**src/rtl/commit_trace_buf.sv**
```systemverilog
// commit_trace_buf: buffers up to two retired instructions per cycle from the
// ROB and replays them, oldest first, to a difftest checker that can hold off.
//
// Ports:
//   clock, reset                  single clock, synchronous active-high reset
//   rob_commit_valid[1:0]         retire-slot valids (bit0 = slot 1, older)
//   rob_commit_pc1/pc2            PCs of the retiring instructions
//   rob_commit_data1/data2        writeback data of the retiring instructions
//   diff_hold                     checker cannot accept entries this cycle
//   commit_valid[3:0]             {2'b00, slot2 valid, slot1 valid}, registered
//   commit_num[7:0]               number of valid output slots, registered
//   commit_pc1/pc2/data1/data2    output slot payloads, zero when not valid
//   rob_stall                     fewer than two free entries (from count)
//   overflow                      sticky: an incoming entry was dropped
//
// Optional feature (macro COMMIT_TRACE_PERF_EN):
//   perf_retired[31:0]            total entries popped (wraps)
//   perf_hold[31:0]               cycles with diff_hold=1 and count>0 (wraps)

module commit_trace_buf #(
  parameter int unsigned DEPTH = 8
) (
  input  logic        clock,
  input  logic        reset,
  input  logic [1:0]  rob_commit_valid,
  input  logic [31:0] rob_commit_pc1,
  input  logic [31:0] rob_commit_pc2,
  input  logic [31:0] rob_commit_data1,
  input  logic [31:0] rob_commit_data2,
  input  logic        diff_hold,
  output logic [3:0]  commit_valid,
  output logic [7:0]  commit_num,
  output logic [31:0] commit_pc1,
  output logic [31:0] commit_pc2,
  output logic [31:0] commit_data1,
  output logic [31:0] commit_data2,
  output logic        rob_stall,
`ifdef COMMIT_TRACE_PERF_EN
  output logic [31:0] perf_retired,
  output logic [31:0] perf_hold,
`endif
  output logic        overflow
);

  localparam int unsigned AW = $clog2(DEPTH);
  localparam int unsigned CW = AW + 1;

  typedef struct packed {
    logic [31:0] pc;
    logic [31:0] data;
  } entry_t;

  entry_t        mem [DEPTH];
  logic [AW-1:0] wr_ptr;
  logic [AW-1:0] rd_ptr;
  logic [CW-1:0] count;

  logic [1:0]    n_in;
  logic [1:0]    n_push;
  logic [1:0]    n_pop;
  logic [CW-1:0] free;
  logic [CW-1:0] count_nxt;
  logic          drop;
  entry_t        first;
  entry_t        second;
  logic [AW-1:0] wr_ptr_p1;
  logic [AW-1:0] rd_ptr_p1;

  assign rob_stall = (count > CW'(DEPTH - 2));

  // Push/pop sizing; pops use count at cycle start so fresh pushes wait a cycle.
  always_comb begin
    n_in      = 2'(rob_commit_valid[0]) + 2'(rob_commit_valid[1]);
    free      = CW'(DEPTH) - count;
    n_push    = n_in;
    drop      = 1'b0;
    n_pop     = 2'd0;
    wr_ptr_p1 = AW'(wr_ptr + AW'(1));
    rd_ptr_p1 = AW'(rd_ptr + AW'(1));
    if (CW'(n_in) > free) begin
      n_push = free[1:0];
      drop   = 1'b1;
    end
    if (!diff_hold) begin
      n_pop = (count >= CW'(2)) ? 2'd2 : count[1:0];
    end
    count_nxt = count + CW'(n_push) - CW'(n_pop);
    // The older valid slot is always written first; slot 2 alone goes first too.
    first  = rob_commit_valid[0] ? entry_t'{rob_commit_pc1, rob_commit_data1}
                                 : entry_t'{rob_commit_pc2, rob_commit_data2};
    second = entry_t'{rob_commit_pc2, rob_commit_data2};
  end

  // Storage; writes only land in free slots so they never collide with reads.
  always_ff @(posedge clock) begin
    if (!reset) begin
      if (n_push != 2'd0) mem[wr_ptr]    <= first;
      if (n_push == 2'd2) mem[wr_ptr_p1] <= second;
    end
  end

  // Pointers, occupancy, sticky overflow and registered output slots.
  always_ff @(posedge clock) begin
    if (reset) begin
      wr_ptr       <= '0;
      rd_ptr       <= '0;
      count        <= '0;
      overflow     <= 1'b0;
      commit_valid <= '0;
      commit_num   <= '0;
      commit_pc1   <= '0;
      commit_pc2   <= '0;
      commit_data1 <= '0;
      commit_data2 <= '0;
    end else begin
      wr_ptr       <= AW'(wr_ptr + AW'(n_push));
      rd_ptr       <= AW'(rd_ptr + AW'(n_pop));
      count        <= count_nxt;
      overflow     <= overflow | drop;
      commit_valid <= {2'b00, n_pop == 2'd2, n_pop != 2'd0};
      commit_num   <= 8'(n_pop);
      commit_pc1   <= (n_pop != 2'd0) ? mem[rd_ptr].pc      : 32'd0;
      commit_data1 <= (n_pop != 2'd0) ? mem[rd_ptr].data    : 32'd0;
      commit_pc2   <= (n_pop == 2'd2) ? mem[rd_ptr_p1].pc   : 32'd0;
      commit_data2 <= (n_pop == 2'd2) ? mem[rd_ptr_p1].data : 32'd0;
    end
  end

`ifdef COMMIT_TRACE_PERF_EN
  // Performance counters; free-running and wrapping.
  always_ff @(posedge clock) begin
    if (reset) begin
      perf_retired <= '0;
      perf_hold    <= '0;
    end else begin
      perf_retired <= perf_retired + 32'(n_pop);
      if (diff_hold && (count != '0)) perf_hold <= perf_hold + 32'd1;
    end
  end
`endif

endmodule

```
**config.mk**
```make
export PLATFORM = asap7
export DESIGN_NAME = commit_trace_buf
export DESIGN_NICKNAME = d
export VERILOG_FILES = /design/src/rtl/commit_trace_buf.sv
export SDC_FILE = /design/constraint.sdc
export NUM_CORES = 1
export LEC_CHECK = 0
export BUFFER_PORTS_ARGS = -buffer_cell BUFx3_ASAP7_75t_R
export CORE_AREA = 2 2 34 34.2
export CORNER = TC
export CTS_CLUSTER_DIAMETER = 50
export CTS_CLUSTER_SIZE = 10
export DETAILED_ROUTE_END_ITERATION = 16
export DIE_AREA = 0 0 36 36.2
export HOLD_SLACK_MARGIN = 6.0
export PLACE_DENSITY = 0.79
export RECOVER_POWER = 25
export SLEW_MARGIN = 20
export SYNTH_ARGS = -nofsm -noshare
export SYNTH_HDL_FRONTEND = slang
export SYNTH_SLANG_ARGS = --single-unit
```
**constraint.sdc**
```tcl
# times in ps, capacitances in fF
create_clock -name clock -period 733 [get_ports clock]
set_input_delay 109.95 -clock clock [delete_from_list [all_inputs] [get_ports clock]]
set_output_delay 109.95 -clock clock [all_outputs]
set_load 2 [all_outputs]
```
# After elaboration in Yosys (flattened, before gate mapping)
# Memory sizes are Yosys's and may differ from the RTL's. A register that Yosys moved wholly into a read port is not among the register bits.
# Cells that the tools add are included.
[word_totals]
in_bits = 133
ff_bits = 23
elab_cells = 40
output_inout_bits = 142
ram_bits = 512
mem_count = 1
[op_classes]
muxes = 11
n_bitwise = 3
n_eq_ne = 2
n_reduce_logical = 4
n_lt_le_gt_ge = 3
n_addsub = 8
[memory_table]
columns = ["memory", "depth", "width", "rd", "rd_ports_with_merged_regs", "wr", "line_no", "source"]
rows = [
  ["mem", 8, 64, 2, 2, 2, "53", "entry_t mem [DEPTH];"],
]
[op_table]
columns = ["op", "n"]
rows = [
  ["64-bit two-way mux", 1],
  ["1-bit two-way mux", 7],
  ["3-bit by 1-bit adder with 3-bit output, second input constant", 2],
  ["3-bit by 2-bit adder with 3-bit output", 2],
  ["2-bit two-way mux", 3],
  ["4-bit by 2-bit adder with 4-bit output", 1],
  ["2-bit equality test, second input constant", 2],
  ["4-bit by 2-bit greater-or-equal comparator with 1-bit output, second input constant", 1],
  ["2-bit by 4-bit greater-than comparator with 1-bit output", 1],
  ["4-bit by 3-bit greater-than comparator with 1-bit output, second input constant", 1],
  ["2-bit nonzero test", 2],
  ["2-bit OR reduction", 2],
  ["4-bit by 2-bit subtractor with 4-bit output", 1],
  ["4-bit subtractor, first input constant", 1],
  ["1-bit by 1-bit adder with 2-bit output", 1],
  ["1-bit inverter", 2],
  ["1-bit bitwise OR", 1],
]

# Logic depth before layout (Yosys ltp)
# Gate-level depths: netlist of run 1.
[depth]
depth_word = 7
depth_mapped = 13
mapped_depth_nobuf = 10

# Worst setup path before layout of run 1
# Ideal clock, no wire load.
[synth_timing]
path_type = "in2reg"
from = "input port rob_commit_valid[0]"
to = "register count[3]"
setup_ps = 6.3
t_required_ps = 726.7
path_slack_ps = 313.1
path_buffers = 2
stages = 12
t_arrival_ps = 413.5
path_cell_list = "AND2x2 > OA31x2 > BUFx6f > AO21x1 > BUFx2 > AND2x2 > OAI21x1 > FAx1 > AND3x1 > OA211x2 > AO21x1 > OR3x1"
[synth_between]
elab_chain_cells = 5
[synth_rtl]
columns = ["item", "line_no", "source"]
rows = [
  ["start: declaration", "25", "input logic [1:0] rob_commit_valid,"],
  ["1-bit by 1-bit adder with 2-bit output *", "73", "n_in = 2'(rob_commit_valid[0]) + 2'(rob_commit_valid[1]);"],
  ["2-bit by 4-bit greater-than comparator with 1-bit output", "80", "if (CW'(n_in) > free) begin"],
  ["2-bit two-way mux *", "80", ""],
  ["4-bit by 2-bit adder with 4-bit output *", "87", "count_nxt = count + CW'(n_push) - CW'(n_pop);"],
  ["4-bit by 2-bit subtractor with 4-bit output *", "87", ""],
  ["end signal: assignment", "118", "count <= count_nxt;"],
  ["end: declaration", "56", "logic [CW-1:0] count;"],
]
# Mark *: on every way between the ends. The rest lies on a longest branch, timed or not.
# A chain may end at the register's enable or synchronous reset.

==> flow_summary.json, run 1 <==
{
  "seq_area_frac_synth_pct": 31.8,
  "timing.rr.start": "count[3]",
  "netlist_instances": 4519,
  "drt_first_pass_iters": 5,
  "hp-start": "reset",
  "clk_latency_ps": 102,
  "crit_start": "rob_commit_valid[0]",
  "place_congestion": 0.579,
  "initial_core_util_pct": 59.0,
  "nFillCells": 5130,
  "required_ps": 821,
  "io_pins": 275,
  "post_cts_resized": 0,
  "setup_tns_ps": 0,
  "dp.cells": 4553,
  "maxSlewHeadroom_pct": -50.0,
  "final_cell_mix": "DFFHQNx1 (651), AND4x1 (518), AOI211x1 (512)",
  "pwr_density_cell_mw_per_mm2": 10300,
  "cp_max_fo": 35,
  "final.min_clock_period_ps": 602,
  "end_kind": "flop",
  "fin_crit_sh_pct": 82.2,
  "wl_m4_microns": 2830,
  "root_buffer": "BUFx8",
  "tightest_slew_ps": 480,
  "grt_usage_pct": 14.7,
  "hold_viol_final": 0,
  "dp_hpwl_microns": 9230,
  "hold_depth": 2,
  "drtIter0Drc": 1381,
  "port_buffers": 266,
  "clock_sinks": 654,
  "outcome": "complete, but fails checks",
  "diodes": 0,
  "routed_wl_microns": 16800,
  "layout.cells.non_filler": 4646,
  "post_cts.repair.setup_buffers": 0,
  "ys_seq_elements": 654,
  "drv_slew": 128,
  "drt.antenna.violating_nets": 0,
  "worstHoldPathType": "in -> reg",
  "viasPerCell": 10.1,
  "yosysWarnings": 1,
  "ir_drop_uv": 4190,
  "setup_viol_count_final": 0,
  "layout_commonest_cell": "DFFHQNx1",
  "cts_hold_buf": 0,
  "total_power_w": 0.00628,
  "path_clk_slew_ps": 11,
  "grt_overflow": 0,
  "grt_max_degree": 176,
  "cts_tree": "done",
  "async_reset_ff_share_pct": 0,
  "avgSynthCellArea_sq_um": 0.133,
  "crit_type": "in -> reg",
  "worstPathArrival_ps": 690,
  "yosysUniqueCellTypes": 43,
  "worst_slack_ps": 131,
  "synth.area.top_cells": "DFFHQNx1 (32%), AOI211x1 (15%), AND4x1 (8.8%)",
  "core_area_sq_mm": 0.00102,
  "drive_gt1_share_pct": 28.4,
  "syn_area_sq_um": 600,
  "yosysTopAreaCell": "DFFHQNx1",
  "syn_to_final_growth_pct": 1.69,
  "fin_worst_skew_ps": 9.94,
  "grt_pass1_vias": 41000,
  "die-area_sq_mm": 0.00130,
  "cts_buffers": 75,
  "nets": 4476,
  "ff2ff_path_depth": 6,
  "vias": 46900,
  "clockBufferDepth": 3,
  "die_h_microns": 36.2,
  "htree_levels": 3,
  "synth_top_area_share_pct": 31.8,
  "drv_cap": 1,
  "synthFlopType": "DFFHQNx1",
  "place_ws_ps": 171,
  "timing.hold.ws_ps": 32.7,
  "fp.dieW_microns": 36,
  "route.detailed.drc": 0,
  "fmax_mhz": 1660,
  "grt_pass1_wl_microns": 24600,
  "wl_per_cell_microns": 3.61,
  "rsz0062_at_grt": "false",
  "wl_m3_microns": 7910,
  "drt-m2-wl_microns": 5480,
  "power_leakage_nw": 508,
  "rows": 118,
  "start_kind": "input pin",
  "violations": "capacitance limit, slew limit"
}
-- layout make-up --
| cell class | count | area, sq um | share of cell area [%] |
|---|---|---|---|
| flip-flops and latches | 654 | 191 | 31.3 |
| clock buffers | 85 | 24.5 | 4.01 |
| tie cells | 8 | 0.350 | 0.0574 |
| inverters | 319 | 14.1 | 2.31 |
| clock inverters | 2 | 0.248 | 0.0407 |
| well taps | 296 | 8.63 | 1.42 |
| repair buffers | 349 | 32.1 | 5.27 |
| multi-input cells | 2933 | 339 | 55.6 |
-- path summary, 6_finish.rpt --
check                             endpoint  slack, ps
worst min register to register    overflow         72
worst max-delay path            mem[7][29]        131
worst min-delay path              overflow         33
worst max register to register  mem[1][27]        163
-- stage by stage --
step           instance area (sq um)  util [%]
3_3_place_gp                     585      57.5
6_report                         610      60.0
3_5_place_dp                     585      57.5
2_1_floorplan                    600         -
4_1_cts                          610      59.9
5_1_grt                          610      60.0
-- cells by family (layout without fill, tap and decap cells) --
| family | Yosys count | after routing | synth area share (%) |
|---|---|---|---|
| xor+xnor | 5 | 5 | 0.134 |
| other cells | 1 | 8 | 0.00730 |
| buf+inv | 931 | 755 | 11.6 |
| simple gates | 1132 | 1132 | 18.0 |
| flops | 654 | 654 | 31.8 |
| compound gates | 1793 | 1793 | 38.3 |
| fa+ha+maj | 3 | 3 | 0.102 |
-- registers in the layout, indices dropped and copies added (netlist names) --
signal / count
commit_pc1: 32
count: 4
commit_pc2: 32
commit_num: 1
commit_valid: 2
overflow: 1
rd_ptr: 3
commit_data2: 32
commit_data1: 32
wr_ptr: 3
mem: 512
-- metal layers --
metal | global-route usage, % | vias to the layer above | share of wire (%)
M2 | 34.0 | 25300 | 33
M1 | - | 16300 | -
M3 | 29.2 | 4807 | 47
M6 | 0 | 0 | 0.012
M4 | 5.10 | 506 | 17
M5 | 3.31 | 6 | 3.4
M7 | 0 | - | 0
-- critical path: stages --
cell and delay (ps):
BUFx2 43, INVx1 165, AO32x1 72, OR5x1 77, BUFx3 90, AOI211x1 49
AO21x2 34
-- power by group --
part           switching, W  total [W]  internal, W
clock network      0.000445    0.00114     0.000699
logic               0.00141    0.00281      0.00140
registers          0.000428    0.00232      0.00190
-- synthesized netlist by cell type (all sizes together), types with 35 or more instances --
| cell | count |
|---|---|
| OAI22 | 116 |
| INV | 319 |
| NAND2 | 218 |
| OR3 | 130 |
| DFFHQN | 654 |
| AND2 | 140 |
| BUF | 612 |
| AOI211 | 512 |
| AOI21 | 124 |
| AO21 | 632 |
| OAI21 | 35 |
| AND4 | 520 |
| AND3 | 76 |
| OA211 | 318 |
No activity file was read; power rests on OpenSTA's default activity.
==> run 2: changes to the inputs <==
--- a/config.mk
+++ b/config.mk
@@ -6,12 +6,12 @@
 export NUM_CORES = 1
 export LEC_CHECK = 0
 export BUFFER_PORTS_ARGS = -buffer_cell BUFx3_ASAP7_75t_R
-export CORE_AREA = 2 2 34 34.2
+export CORE_AREA = 2 2 34.9 35.1
 export CORNER = TC
 export CTS_CLUSTER_DIAMETER = 50
 export CTS_CLUSTER_SIZE = 10
 export DETAILED_ROUTE_END_ITERATION = 16
-export DIE_AREA = 0 0 36 36.2
+export DIE_AREA = 0 0 36.9 37.1
 export HOLD_SLACK_MARGIN = 6.0
 export PLACE_DENSITY = 0.79
 export RECOVER_POWER = 25
==> constraint.sdc (replaced) <==
# times in ps, capacitances in fF
create_clock -name clock -period 525 [get_ports clock]
set_input_delay 78.75 -clock clock [delete_from_list [all_inputs] [get_ports clock]]
set_output_delay 78.75 -clock clock [all_outputs]
set_load 2 [all_outputs]
==> run 2 against run 1 <==
Via count up 0.13%. Cell count up 2.0%. Power grew 40%. The flow finishes with violations (slew limit). Sequential power rose by 39%. Worst hold slack lost 14 ps. Largest power group unchanged. Combinational power is 41% higher. Register-to-register slack got worse by 160 ps. Critical path depth down 2. Highest routed layer unchanged. Global-route usage is 0.63 points lower. Critical path type is now reg -> reg.
==> flow_summary.json, run 2 (same netlist as run 1, synthesis figures left out) <==
{
  "outcome": "complete, but fails checks",
  "violations": "slew limit",
  "layout.cells.non_filler": 4737,
  "syn_to_final_growth_pct": 2.86,
  "worstHoldPathType": "in -> reg",
  "drive_gt1_share_pct": 29.7,
  "nets": 4547,
  "final_cell_mix": "DFFHQNx1 (651), AND4x1 (517), AOI211x1 (512)",
  "drv_slew": 74,
  "cts_buffers": 75,
  "worst_slack_ps": 6.43,
  "route.detailed.drc": 0,
  "drv_cap": 0,
  "grt_pass1_wl_microns": 24600,
  "core_area_sq_mm": 0.00108,
  "worstPathArrival_ps": 610,
  "viasPerCell": 9.92,
  "clockBufferDepth": 3,
  "fin_util_pct": 57.0,
  "start_kind": "flop",
  "drtIter0Drc": 1278,
  "multi_input_area_sq_um": 339,
  "top_register": "mem",
  "power_leakage_nw": 516,
  "drt.antenna.violating_nets": 0,
  "pwr_density_cell_mw_per_mm2": 14200,
  "die-area_sq_mm": 0.00137,
  "nFillCells": 5507,
  "fp.dieW_microns": 36.9,
  "clk_latency_ps": 105,
  "fin_crit_sh_pct": 98.8,
  "rsz0062_at_grt": "false",
  "timing.hold.ws_ps": 18.5,
  "final.min_clock_period_ps": 519,
  "diodes": 0,
  "required_ps": 616,
  "port_buffers": 266,
  "place_congestion": 0.580,
  "grt_usage_pct": 14.1,
  "fin_worst_skew_ps": 10.2,
  "clock_sinks": 654,
  "wl_m3_microns": 7920,
  "cts_tree": "done",
  "regArea_sq_um": 191,
  "root_buffer": "BUFx8",
  "rows": 122,
  "vias": 47000,
  "grt_overflow": 0,
  "drt-m2-wl_microns": 5380,
  "hold_viol_final": 0,
  "path_clk_slew_ps": 11,
  "wl_per_cell_microns": 3.55,
  "maxSlewHeadroom_pct": -18.2,
  "ir_drop_uv": 7930,
  "tightest_slew_ps": 378,
  "layout_commonest_cell": "DFFHQNx1",
  "io_pins": 275,
  "end_kind": "flop",
  "htree_levels": 3,
  "dp_hpwl_microns": 9180,
  "place_ws_ps": 81.0,
  "routed_wl_microns": 16800,
  "cp_max_fo": 57,
  "grt_max_degree": 300,
  "drt_first_pass_iters": 5,
  "setup_viol_count_final": 0,
  "setup_tns_ps": 0,
  "grt_pass1_vias": 41200,
  "fmax_mhz": 1930,
  "initial_core_util_pct": 55.4,
  "crit_type": "reg -> reg",
  "dp.cells": 4569,
  "die_h_microns": 37.1,
  "largest_reg_flops": 512,
  "wl_m4_microns": 3020
}
==> run 2: cell count changes in the layout (fill, tap and decap cells not counted), sizes merged <==
| cell | previous run | this run |
|---|---|---|
| BUF | 434 | 510 |
| INV | 321 | 325 |
| CKINVDC | 0 | 1 |
==> run 2: metal layers <==
| layer | part of all wire (%) | global-route usage (%) | vias up |
|---|---|---|---|
| M1 | - | - | 16500 |
| M2 | 32 | 33.0 | 25300 |
| M3 | 47 | 27.9 | 4654 |
| M4 | 18 | 4.93 | 505 |
| M5 | 2.8 | 2.73 | 4 |
| M6 | 0.0060 | 0 | 0 |
| M7 | 0 | 0 | - |
==> run 2: path summary, 6_finish.rpt <==
check | startpoint | cells after the start | slack (ps) | to
hold reg to reg | mem[1][1] | 2 | 74 | mem[1][1]
setup reg to reg | rd_ptr[2] | 5 | 6 | commit_data1[28]
setup / recovery | rd_ptr[2] | 5 | 6 | commit_data1[28]
hold / removal | reset | 3 | 18 | rd_ptr[1]
==> run 2: power by group <==
part	internal, W	switching [W]	leakage [nW]
Clock	0.000963	0.000642	38.8
Sequential	0.00265	0.000578	148
Combinational	0.00198	0.00198	330
Total	0.00559	0.00319	516
==> run 2: what timing repair did <==
item | in CTS | in global routing
hold buffers | 65 | 0
resized for setup | 0 | 0
setup buffers | 0 | 0
hold endpoints to repair | 491 | 0
==> run 2: through the flow <==
| stage | cell area (sq um) | power (W) |
|---|---|---|
| floorplan | 600 | 0.00672 |
| global placement | 587 | 0.00709 |
| detailed placement | 587 | 0.00714 |
| CTS | 617 | 0.00873 |
| global route | 617 | 0.00902 |
| finish | 617 | 0.00878 |
==> run 2: cell type report <==
cell class	count	share of cell area [%]
flip-flops and latches	654	30.9
well taps	306	1.45
inverters	319	2.29
tie cells	8	0.0567
multi-input cells	2933	54.9
repair buffers	420	6.23
clock buffers	90	3.91
clock inverters	7	0.196
==> run 2: worst max-delay path: stages (launching register included) <==
cell and delay, ps:
DFFHQNx3 67, INVx1 95, BUFx2 115, OA211x2 105
OR3x1 31, OA211x2 38
==> run 3: changes to the inputs <==
--- a/config.mk
+++ b/config.mk
@@ -15,6 +15,7 @@
 export HOLD_SLACK_MARGIN = 6.0
 export PLACE_DENSITY = 0.79
 export RECOVER_POWER = 25
+export REMOVE_ABC_BUFFERS = 1
 export SLEW_MARGIN = 20
 export SYNTH_ARGS = -nofsm -noshare
 export SYNTH_HDL_FRONTEND = slang
==> run 3 against run 2 <==
The flow still finishes with violations (slew limit). Cell count increased by 0.19%. Global-route usage increased by 0.31 points. Clock power about the same. Cell area increased by 0.49%. Fmax increased by 6.9%. Critical endpoint is now mem[5][10]. Core utilization increased by 0.28 points. Wire length increased by 1.8%. Worst hold slack got worse by 3.0 ps. Power increased by 0.57%. First-iteration DRC count increased by 4.1%.
==> flow_summary.json, run 3 (same netlist as run 1, synthesis figures left out) <==
{
  "die-area_sq_mm": 0.00137,
  "fp.dieW_microns": 36.9,
  "nets": 4564,
  "die_h_microns": 37.1,
  "initial_core_util_pct": 55.4,
  "worstHoldPathType": "in -> reg",
  "timing.hold.ws_ps": 15.5,
  "setup_tns_ps": 0,
  "rsz0062_at_grt": "false",
  "grt_pass1_vias": 41600,
  "diodes": 0,
  "ir_drop_uv": 5860,
  "rows": 122,
  "place_congestion": 0.584,
  "grt_overflow": 0,
  "largest_reg_flops": 512,
  "io_pins": 275,
  "outcome": "complete, but fails checks",
  "final_cell_mix": "DFFHQNx1 (652), AND4x1 (517), AOI211x1 (512)",
  "pwr_density_cell_mw_per_mm2": 14300,
  "routed_wl_microns": 17100,
  "crit_type": "reg -> reg",
  "clk_latency_ps": 102,
  "drive_gt1_share_pct": 29.9,
  "grt_max_degree": 159,
  "vias": 47500,
  "dp_hpwl_microns": 9440,
  "fin_worst_skew_ps": 9.83,
  "root_buffer": "BUFx8",
  "viasPerCell": 10.0,
  "worstPathArrival_ps": 575,
  "core_area_sq_mm": 0.00108,
  "drt_first_pass_iters": 4,
  "route.detailed.drc": 0,
  "r2r_slack_ps": 40,
  "drv_slew": 189,
  "cts_buffers": 75,
  "drv_cap": 0,
  "port_buffers": 266,
  "post_cts.repair.setup_buffers": 0,
  "total_power_w": 0.00883,
  "wl_per_cell_microns": 3.60,
  "path_clk_slew_ps": 11,
  "cts_tree": "done",
  "grt_usage_pct": 14.4,
  "drtIter0Drc": 1330,
  "start_kind": "flop",
  "htree_levels": 3,
  "clock_sinks": 654,
  "syn_to_final_growth_pct": 3.37,
  "setup_viol_count_final": 0,
  "clockBufferDepth": 3,
  "maxSlewHeadroom_pct": -23.9,
  "hold_viol_final": 0,
  "drt.antenna.violating_nets": 0,
  "cp_max_fo": 60,
  "tightest_slew_ps": 396,
  "end_kind": "flop",
  "top_register": "mem",
  "grt_pass1_wl_microns": 25100,
  "fmax_mhz": 2060,
  "required_ps": 614,
  "final.min_clock_period_ps": 485,
  "power_leakage_nw": 524,
  "layout_commonest_cell": "DFFHQNx1",
  "fin_crit_sh_pct": 92.4,
  "violations": "slew limit"
}
run 3: changes by cell type in the layout (fill, tap and decap cells not counted), sizes merged:
cell / before / now
BUF: 510 / 524
CKINVDC: 1 / 0
INV: 325 / 321
run 3: worst paths after layout:
path	end	startpoint	cells past startpoint
setup reg to reg	mem[5][10]	count[2]	7
setup / recovery	mem[5][10]	count[2]	7
hold reg to reg	mem[3][14]	mem[3][14]	2
hold / removal	mem[1][20]	rob_commit_data2[20]	2
run 3: routing by layer:
| metal | wire, microns | vias up | track usage (%) |
|---|---|---|---|
| M1 | - | 16500 | - |
| M5 | 572 | 6 | 3.32 |
| M6 | 3 | 4 | 0 |
| M3 | 8060 | 4847 | 28.4 |
| M7 | 7 | - | 0.0481 |
| M4 | 2950 | 547 | 4.93 |
| M2 | 5500 | 25600 | 33.3 |
run 3: report_power, final:
part           switching [W]  internal (W)
Sequential          0.000578       0.00265
Combinational        0.00200       0.00201
Clock               0.000616      0.000980
run 3: through the flow:
stage	instance area, sq um	utilization [%]	setup WS [ps]	std cells
3_3_place_gp	588	54.4	90.6	4582
6_report	620	57.3	39.9	4746
4_1_cts	618	57.1	87.2	4735
5_1_grt	620	57.3	41.2	4746
3_5_place_dp	588	54.4	88.3	4582
2_1_floorplan	544	-	-3186	3914
run 3: layout make-up:
cell class / count / area (sq um)
fillers: 5517 / 462
clock buffers: 87 / 24.6
tie cells: 8 / 0.350
multi-input cells: 2933 / 339
repair buffers: 437 / 41.8
clock inverters: 2 / 0.248
well taps: 306 / 8.92
inverters: 319 / 14.1
flip-flops and latches: 654 / 191
run 3: repair_timing:
item                                    4_1_cts  5_1_grt
resized for setup                             0        0
hold endpoints to repair                    342        0
hold buffers                                 64        0
endpoints found under the setup margin        0        0
run 3: critical path: stages (launching register included):
cell,delay [ps]
DFFHQNx1,82
NAND2x2,28
OA31x2,57
BUFx2,93
BUFx10,60
AND4x1,51
AOI211x1,13
AO21x2,37
